## config.mk

```make
export PLATFORM = asap7
export DESIGN_NAME = brick_scan_flat
export DESIGN_NICKNAME = d
export VERILOG_FILES = /design/src/rtl/brick_scan_pkg.sv /design/src/rtl/brick_scan_if.sv /design/src/rtl/address_xy.sv /design/src/rtl/counter.sv /design/src/rtl/brick_scan.sv /design/src/flat_wrapper.sv
export SDC_FILE = /design/constraint.sdc
export NUM_CORES = 1
export LEC_CHECK = 0
export BUFFER_PORTS_ARGS = -buffer_cell BUFx3_ASAP7_75t_R
export CAP_MARGIN = 20
export CELL_PAD_IN_SITES_DETAIL_PLACEMENT = 0
export CELL_PAD_IN_SITES_GLOBAL_PLACEMENT = 1
export CORE_MARGIN = 1.2
export CORE_UTILIZATION = 31
export CORNER = BC
export DETAILED_ROUTE_END_ITERATION = 16
export GPL_TIMING_DRIVEN = 0
export HOLD_SLACK_MARGIN = 8.0
export PLACE_DENSITY = 0.58
export RECOVER_POWER = 100
export SETUP_SLACK_MARGIN = 50.0
export SLEW_MARGIN = 20
export SYNTH_ARGS = -nofsm -noshare
export SYNTH_HDL_FRONTEND = slang
export SYNTH_SLANG_ARGS = --single-unit
```

## constraint.sdc

```tcl
# times in ps, capacitances in fF
create_clock -name clk -period 530 [get_ports clk]
set_clock_uncertainty 10 [all_clocks]
set_input_delay 79.5 -clock clk [delete_from_list [all_inputs] [get_ports clk]]
set_output_delay 79.5 -clock clk [all_outputs]
set_load 5 [all_outputs]
```

## src/rtl/brick_scan_pkg.sv

```systemverilog
// rtl/brick_scan_pkg.sv - shared brick defaults and brick_scan state encodings
package brick_scan_pkg;

  localparam int          BRICKNUM  = 64;
  localparam logic [19:0] BRICKDRAW = 20'd40;

  typedef enum logic [2:0] {
    S_IDLE     = 3'd0,
    S_ADDR     = 3'd1,
    S_READ     = 3'd2,
    S_DRAWPREP = 3'd3,
    S_DRAW     = 3'd4,
    S_NEXT     = 3'd5,
    S_DONE     = 3'd6
  } scan_state_t;

endpackage

```

## src/rtl/brick_scan_if.sv

```systemverilog
// rtl/brick_scan_if.sv - game-FSM / brick-RAM / drawer side bundle of brick_scan
interface brick_scan_if #(parameter int ADDR_W = 10);

  logic              start;
  logic              redraw_en;
  logic [ADDR_W-1:0] rd_addr;
  logic [1:0]        rd_health;
  logic              draw;
  logic [9:0]        x_out;
  logic [9:0]        y_out;
  logic [1:0]        health_out;
  logic              busy;
  logic              done;
  logic [ADDR_W:0]   live_count;
  logic              cleared;

  modport master (
    output start, redraw_en, rd_health,
    input  rd_addr, draw, x_out, y_out, health_out, busy, done, live_count, cleared
  );

  modport slave (
    input  start, redraw_en, rd_health,
    output rd_addr, draw, x_out, y_out, health_out, busy, done, live_count, cleared
  );

endinterface

```

## src/rtl/address_xy.sv

```systemverilog
// rtl/address_xy.sv - brick slot address to pixel position (16 bricks per row)
module address_xy (
  input  logic [9:0] i_addr,
  output logic [9:0] o_x,
  output logic [9:0] o_y
);

  // 40x16 pixel bricks, playfield starts 32 lines below the top
  assign o_x = 10'(i_addr[3:0]) * 10'd40;
  assign o_y = {i_addr[9:4], 4'b0000} + 10'd32;

endmodule

```

## src/rtl/counter.sv

```systemverilog
// rtl/counter.sv - free-running enable counter with synchronous active-low clear
module counter #(
  parameter int W = 20
) (
  input  logic         clk,
  input  logic         i_resetn,
  input  logic         i_en,
  output logic [W-1:0] o_count
);

  logic [W-1:0] r_count;

  always_ff @(posedge clk) begin
    if (!i_resetn)
      r_count <= '0;
    else if (i_en)
      r_count <= r_count + W'(1);
  end

  assign o_count = r_count;

endmodule

```

## src/rtl/brick_scan.sv

```systemverilog
// rtl/brick_scan.sv - brick RAM walker: counts live bricks and optionally re-issues draws
module brick_scan_control import brick_scan_pkg::*; (
  input  logic        clk,
  input  logic        reset,
  input  logic        i_start,
  input  logic        i_live,
  input  logic        i_redraw,
  input  logic        i_last,
  input  logic        i_delay_done,
  output scan_state_t o_state
);

  scan_state_t r_state;
  scan_state_t w_next;

  always_ff @(posedge clk) begin
    if (reset)
      r_state <= S_IDLE;
    else
      r_state <= w_next;
  end

  always_comb begin
    w_next = r_state;
    case (r_state)
      S_IDLE:     if (i_start) w_next = S_ADDR;
      S_ADDR:     w_next = S_READ;
      S_READ:     w_next = (i_live && i_redraw) ? S_DRAWPREP : S_NEXT;
      S_DRAWPREP: w_next = S_DRAW;
      S_DRAW:     if (i_delay_done) w_next = S_NEXT;
      S_NEXT:     w_next = i_last ? S_DONE : S_ADDR;
      S_DONE:     w_next = S_IDLE;
      default:    w_next = S_IDLE;
    endcase
  end

  assign o_state = r_state;

endmodule

module brick_scan_datapath import brick_scan_pkg::*; #(
  parameter int          BRICK_NUM  = BRICKNUM,
  parameter logic [19:0] DRAW_DELAY = BRICKDRAW,
  parameter int          ADDR_W     = 10
) (
  input  logic              clk,
  input  logic              reset,
  input  scan_state_t       i_state,
  input  logic              i_start,
  input  logic              i_redraw_en,
  input  logic [1:0]        i_rd_health,
  output logic [ADDR_W-1:0] o_idx,
  output logic [1:0]        o_health,
  output logic [ADDR_W:0]   o_live_count,
  output logic              o_cleared,
  output logic              o_redraw,
  output logic              o_live,
  output logic              o_last,
  output logic              o_delay_done
);

  localparam logic [ADDR_W-1:0] LAST_IDX = ADDR_W'(BRICK_NUM - 1);

  logic [ADDR_W-1:0] r_idx;
  logic [ADDR_W:0]   r_count;
  logic [1:0]        r_health;
  logic [ADDR_W:0]   r_live_count;
  logic              r_cleared;
  logic              r_redraw;
  logic [19:0]       w_delay;
  logic              w_cnt_resetn;
  logic              w_last;

  // delay counter is held clear outside DRAW so each brick starts from zero
  assign w_cnt_resetn = ~reset & (i_state != S_NEXT);

  counter #(.W(20)) u_delay (
    .clk      (clk),
    .i_resetn (w_cnt_resetn),
    .i_en     (i_state == S_DRAW),
    .o_count  (w_delay)
  );

  assign w_last = (r_idx == LAST_IDX);

  always_ff @(posedge clk) begin
    if (reset) begin
      r_idx        <= '0;
      r_count      <= '0;
      r_health     <= 2'd0;
      r_live_count <= '0;
      r_cleared    <= 1'b0;
      r_redraw     <= 1'b0;
    end else begin
      case (i_state)
        S_IDLE: if (i_start) begin
          r_idx    <= '0;
          r_count  <= '0;
          r_redraw <= i_redraw_en;
        end
        S_READ: begin
          r_health <= i_rd_health;
          if (i_rd_health != 2'd0)
            r_count <= r_count + (ADDR_W+1)'(1);
        end
        S_NEXT: if (!w_last) r_idx <= r_idx + ADDR_W'(1);
        S_DONE: begin
          r_live_count <= r_count;
          r_cleared    <= (r_count == '0);
        end
        default: ;
      endcase
    end
  end

  assign o_idx        = r_idx;
  assign o_health     = r_health;
  assign o_live_count = r_live_count;
  assign o_cleared    = r_cleared;
  assign o_redraw     = r_redraw;
  assign o_live       = (i_rd_health != 2'd0);
  assign o_last       = w_last;
  assign o_delay_done = (w_delay == DRAW_DELAY);

endmodule

module brick_scan import brick_scan_pkg::*; #(
  parameter int          BRICK_NUM  = BRICKNUM,
  parameter logic [19:0] DRAW_DELAY = BRICKDRAW,
  parameter int          ADDR_W     = 10
) (
  input logic         clk,
  input logic         reset,
  brick_scan_if.slave bus
);

  scan_state_t       w_state;
  logic [ADDR_W-1:0] w_idx;
  logic              w_redraw;
  logic              w_live;
  logic              w_last;
  logic              w_delay_done;

  brick_scan_control u_ctrl (
    .clk          (clk),
    .reset        (reset),
    .i_start      (bus.start),
    .i_live       (w_live),
    .i_redraw     (w_redraw),
    .i_last       (w_last),
    .i_delay_done (w_delay_done),
    .o_state      (w_state)
  );

  brick_scan_datapath #(
    .BRICK_NUM  (BRICK_NUM),
    .DRAW_DELAY (DRAW_DELAY),
    .ADDR_W     (ADDR_W)
  ) u_dp (
    .clk          (clk),
    .reset        (reset),
    .i_state      (w_state),
    .i_start      (bus.start),
    .i_redraw_en  (bus.redraw_en),
    .i_rd_health  (bus.rd_health),
    .o_idx        (w_idx),
    .o_health     (bus.health_out),
    .o_live_count (bus.live_count),
    .o_cleared    (bus.cleared),
    .o_redraw     (w_redraw),
    .o_live       (w_live),
    .o_last       (w_last),
    .o_delay_done (w_delay_done)
  );

  // idx doubles as the RAM address, so it holds until NEXT advances it
  assign bus.rd_addr = w_idx;
  assign bus.draw    = (w_state == S_DRAWPREP);
  assign bus.busy    = (w_state != S_IDLE) && (w_state != S_DONE);
  assign bus.done    = (w_state == S_DONE);

  address_xy u_xy (
    .i_addr (w_idx),
    .o_x    (bus.x_out),
    .o_y    (bus.y_out)
  );

endmodule

```

## src/flat_wrapper.sv

```systemverilog
// flat-port wrapper written by rule: the top's interface ports become plain ports
module brick_scan_flat import brick_scan_pkg::*;
#(
  parameter int          BRICK_NUM  = BRICKNUM,
  parameter logic [19:0] DRAW_DELAY = BRICKDRAW,
  parameter int          ADDR_W     = 10
)
  (clk, reset, bus_start, bus_redraw_en, bus_rd_health, bus_rd_addr, bus_draw, bus_x_out, bus_y_out, bus_health_out, bus_busy, bus_done, bus_live_count, bus_cleared);
  brick_scan_if #(.ADDR_W(ADDR_W)) bus_i ();
  input logic clk;
  input logic reset;
  input wire logic [$bits(bus_i.start)-1:0] bus_start;
  input wire logic [$bits(bus_i.redraw_en)-1:0] bus_redraw_en;
  input wire logic [$bits(bus_i.rd_health)-1:0] bus_rd_health;
  output wire logic [$bits(bus_i.rd_addr)-1:0] bus_rd_addr;
  output wire logic [$bits(bus_i.draw)-1:0] bus_draw;
  output wire logic [$bits(bus_i.x_out)-1:0] bus_x_out;
  output wire logic [$bits(bus_i.y_out)-1:0] bus_y_out;
  output wire logic [$bits(bus_i.health_out)-1:0] bus_health_out;
  output wire logic [$bits(bus_i.busy)-1:0] bus_busy;
  output wire logic [$bits(bus_i.done)-1:0] bus_done;
  output wire logic [$bits(bus_i.live_count)-1:0] bus_live_count;
  output wire logic [$bits(bus_i.cleared)-1:0] bus_cleared;
  assign bus_i.start = bus_start;
  assign bus_i.redraw_en = bus_redraw_en;
  assign bus_i.rd_health = bus_rd_health;
  assign bus_rd_addr = bus_i.rd_addr;
  assign bus_draw = bus_i.draw;
  assign bus_x_out = bus_i.x_out;
  assign bus_y_out = bus_i.y_out;
  assign bus_health_out = bus_i.health_out;
  assign bus_busy = bus_i.busy;
  assign bus_done = bus_i.done;
  assign bus_live_count = bus_i.live_count;
  assign bus_cleared = bus_i.cleared;
  brick_scan #(.BRICK_NUM(BRICK_NUM), .DRAW_DELAY(DRAW_DELAY), .ADDR_W(ADDR_W)) u_core (.clk(clk), .reset(reset), .bus(bus_i));
endmodule
```

Word-level counts from Yosys, hierarchy flattened --
Index checks and enable logic that the tools add are counted.
Word-level totals: bits in registers 59, word-level logic and storage cells 52, output and inout port bits 47
Operators by class: equality and inequality tests 14, $mul 1, muxes and demuxes 11, reductions and logical operators 12, bitwise logic cells 2, $add $sub $neg 4
Operators with widths (number):
- 11-bit two-way mux | 2
- 11-bit one-hot mux with 2 select lines | 1
- 20-bit by 1-bit adder with 20-bit output, second input constant | 1
- 20-bit by 6-bit equality test with 1-bit output, second input constant | 1
- 10-bit two-way mux | 2
- 10-bit one-hot mux with 2 select lines | 1
- 3-bit one-hot mux with 6 select lines | 1
- 3-bit two-way mux | 4
- 11-bit by 1-bit adder with 11-bit output, second input constant | 1
- 11-bit logical NOT | 1
- 10-bit by 1-bit adder with 10-bit output, second input constant | 1
- 10-bit by 6-bit adder with 10-bit output, second input constant | 1
- 10-bit by 6-bit equality test with 1-bit output, second input constant | 1
- 3-bit equality test, second input constant | 3
- 4-bit by 3-bit multiplier with 7-bit output, second input constant | 1
- 3-bit by 2-bit equality test with 1-bit output, second input constant | 2
- 3-bit inequality test, second input constant | 2
- 3-bit AND reduction | 2
- 2-bit nonzero test | 3
- 2-bit by 1-bit inequality test with 1-bit output, second input constant | 2
- 2-bit inequality test, second input constant | 2
- 2-bit AND reduction | 2
- 3-bit by 1-bit equality test with 1-bit output, second input constant | 1
- 3-bit logical NOT | 1
- 4 further kinds | 5

Logic depth before layout (Yosys ltp) --
depth in word-level cells 4, mapped depth 8

Modules after synthesis --
From an unflattened synthesis, not the netlist that was laid out.
Second synthesis, totals: cell total of the unflattened synthesis 395, area total of the unflattened synthesis 48.464 um^2
Modules (own cells, without submodules):
- brick_scan_datapath | instances 1, cells each 212, area an instance 26.565 um^2
- counter | instances 1, cells each 124, area an instance 15.324 um^2
- address_xy | instances 1, cells each 32, area an instance 3.310 um^2
- brick_scan_control | instances 1, cells each 21, area an instance 2.712 um^2
- brick_scan | instances 1, cells each 6, area an instance 0.554 um^2

Worst setup path before layout --
OpenSTA, ideal clock, no wires.
kind register to output, start register u_core.u_ctrl.r_state[0], in the netlist u_core.u_ctrl.o_state[0], end output bus_busy, path buffers 3, slack 264.0 ps, cell stages (with the launch flop) 8, data arrival time 176.5 ps, cells stage by stage DFFHQNx1 > BUFx3 > INVx1 > OR3x1 > BUFx3 > INVx3 > BUFx2 > NOR2x1
Between the ends: cells in the longest elaborated chain, start to end 2, elaborated cells between the ends (all ways) 3
RTL lines:
- start, declared | line brick_scan.sv:13 | scan_state_t r_state;
- start signal, assigned | line brick_scan.sv:20 | r_state <= w_next;
- 3-bit inequality test / 3-bit nonzero test (equally long branches) | line brick_scan.sv:179 | assign bus.busy = (w_state != S_IDLE) && (w_state != S_DONE);
- 1-bit logical AND (*) | line brick_scan.sv:179
- end, declared | line flat_wrapper.sv:20 | output wire logic [$bits(bus_i.busy)-1:0] bus_busy;
Every way passes the cells marked *; elsewhere a longest branch is shown, timed or not.

Worst setup path after layout --
start register u_core.u_ctrl.r_state[2], in the netlist u_core.u_ctrl.o_state[2], end output bus_busy
The elaborated chain is that of the path after synthesis.

==> metrics.md <==
| Metric | Value |
|---|---|
| CP Data Arrival Time | `273 ps` |
| P_leak | `37.7 nW` |
| Post-CTS sizing | `0` |
| Seq/Total Area, Yosys | `37.0%` |
| HP Class | `flop to flop` |
| CTS Buffer Depth | `2` |
| Overall power | `0.000431 W` |
| Num rows | `44` |
| Worst-path clk slew | `17 ps` |
| M3 wire len | `436 um` |
| Synth warn | `1` |
| Cell Count, Final, Fillers Out | `525` |
| Syn Inst Count | `370` |
| Share of cells above drive strength 1 | `41.0%` |
| I/O pins | `53` |
| # DRC | `0` |
| Mapped Area | `46.5 um2` |
| Die width | `14.6 um` |
| Global-route wire length before repair | `1460 um` |
| Post-layout min period | `362 ps` |
| Max FO, Critical Path | `10` |
| Critical Path Source Type | `flop` |
| Max-slew violations | `0` |
| # setup viols final | `0` |
| GRT Util Overall | `5.41%` |
| M4 wire len | `56 um` |
| I/O Buffers | `45` |
| Post-layout net count | `438` |
| Vias in the first global route | `3053` |
| Post-Route WL | `910 um` |
| Status | `completed` |
| Largest net degree at the start of global routing | `12` |
| Max-Slew Margin vs Limit | `78.4%` |
| Area growth from synthesis to layout | `18.9%` |
| Post-DRT Antenna Nets | `0` |
| Commonest cells after routing, fill and taps aside | `BUFx2 (69), DFFHQNx1 (59), INVx1 (41)` |
| CP required | `441 ps` |
| CTS Hold Bufs | `0` |
| Final Cycle Share | `68.4%` |
| Synth cell types | `38` |
| Synthesized area per cell | `0.126 um2` |
| Initial Util | `32.2%` |
| Wl on M2 | `389 um` |
| First-pass iteration count of the detailed router | `4` |
| Setup TNS | `0 ps` |
| Core area | `144 um2` |
| Routability cong. | `0.546` |
| Die area | `214 um2` |
| CP Capture Type | `output pin` |
| CTS tree | `built` |
| Vias | `3268` |
| Clock H-tree levels | `3` |
| Grt total ovfl | `0` |
| PD cells | `7800 nW/um2` |
| DR WL/cell | `1.73 um` |
| DIE HEIGHT | `14.6 um` |
| Clock Sinks | `59` |
| Max-cap violations | `0` |
| # Post-CTS Setup Buffers | `0` |
| Tightest Pin Transition | `69.3 ps` |
| RSZ-0062 raised after global routing | `no` |
| Root buffer cell | `BUFx4` |
| Ant. Diodes | `0` |
| Inst Count DP | `509` |
| Final HPWL DP | `678 um` |
| Commonest non-fill, non-tap cell in the layout | `BUFx2` |
| Synth Register Bits | `59` |
| DRT iter0 DRCs | `73` |
| Later-pin clock latency in the skew report | `46 ps` |
| VDD IR-drop max | `2390 uV` |
| Fmax achieved | `2.76 GHz` |
| Final core utilization | `38.3%` |
| CTS Buf Count | `9` |
| Fin Hold WS | `28.9 ps` |
| Worst Setup Path Type | `flop to output pin` |
| Final hold vios | `0` |
| Routed vias/inst | `6.22` |
## cells by family after synthesis
family / synth area share, %
adders and majority gates: 0.282
xor gates and xnor gates: 7.25
and+or+nand+nor: 31.5
other: 0.0942
buffers and inverters: 9.17
DFF: 37.0
AOI/OAI and AO/OA: 14.7
## stage by stage
stage,area (um2),worst slack [ps]
after global routing,55.2,152
after detailed placement,53.2,254
after CTS,56.1,200
final,55.2,168
after global placement,53.2,254
after floorplan,46.7,264
## per-layer routing
layer / track usage (%) / up-vias / share of wire (%)
M1: - / 1370 / -
M2: 11.7 / 1720 / 43
M3: 10.4 / 138 / 48
M4: 2.39 / 40 / 6.2
M5: 1.91 / 0 / 3.2
M6: 0 / 0 / 0
M7: 0 / - / 0
## layout make-up
class	count	area, um2
Clock buffer	14	2.70
Buffer	30	2.19
Multi-Input combinational cell	239	24.9
Tap cell	88	2.57
Inverter	41	1.79
Fill cell	728	89.1
Tie cell	7	0.306
Timing Repair Buffer	45	3.37
Clock inverter	2	0.146
Sequential cell	59	17.2
## path summary, 6_finish.rpt
check,start,endpoint,slack (ps),depth (start not counted)
worst max-delay path,u_core.u_ctrl.o_state[2],bus_busy,168,7
worst min-delay path,u_core.u_dp.o_idx[4],u_core.u_dp.o_idx[4],29,1
worst max register to register,u_core.u_ctrl.o_state[2],u_core.u_dp.o_cleared,297,6
worst min register to register,u_core.u_dp.o_idx[4],u_core.u_dp.o_idx[4],29,1
## synth_stat cells
cell type	instances	area share, %
AND3x1	23	4.3
INVx1	39	3.7
XNOR2x2	13	4.5
OR3x2	1	0.22
AND2x2	18	3.4
OR2x4	1	0.25
OR3x1	22	4.1
MAJx2	1	0.28
BUFx2	22	3.5
BUFx6f	2	0.63
AND4x2	1	0.25
NAND2x1	26	4.9
AND4x1	11	2.4
OA211x2	17	4.3
AND3x2	1	0.22
TIELOx1	1	0.094
AO21x1	13	2.4
OR2x2	7	1.3
OAI22x1	1	0.31
INVx2	1	0.13
BUFx3	6	1.1
OR4x1	8	1.8
INVx3	1	0.16
OA33x2	1	0.31
OA21x2	9	2.0
OAI21x1	9	2.3
AOI21x1	10	2.5
OR3x4	5	1.4
XOR2x2	8	2.8
AOI22x1	1	0.31
AND5x1	4	1.0
DFFHQNx1	59	37
AND2x4	1	0.31
NOR2x1	17	3.2
OR4x2	3	0.75
AO221x1	1	0.31
OR5x1	5	1.3
NAND2x2	1	0.31
## worst max-delay path: stages, from the launching register on
cell,delay [ps]
DFFHQNx1,45
BUFx2,29
OR3x1,23
BUFx2,22
INVx1,37
BUFx2,33
NOR2x1,12
BUFx2,21
## registers in the layout (all words and copies together) (netlist names)
name and count:
u_core.u_ctrl.o_state 3, u_core.u_dp.r_count 11, u_core.u_dp.o_idx 10, u_core.u_dp.o_live_count 11, u_core.u_dp.o_health 2, u_core.u_dp.o_redraw 1, u_core.u_dp.o_cleared 1, u_core.u_dp.u_delay.o_count 20
## report_power, final
| group | switching (W) | leakage, nW | internal [W] |
|---|---|---|---|
| combinational | 0.0000279 | 25.4 | 0.0000173 |
| clock | 0.0000698 | 2.61 | 0.000143 |
| sequential | 0.00000154 | 9.72 | 0.000172 |
| total | 0.0000992 | 37.7 | 0.000331 |
Note: power is estimated with default switching activity, not from simulation.
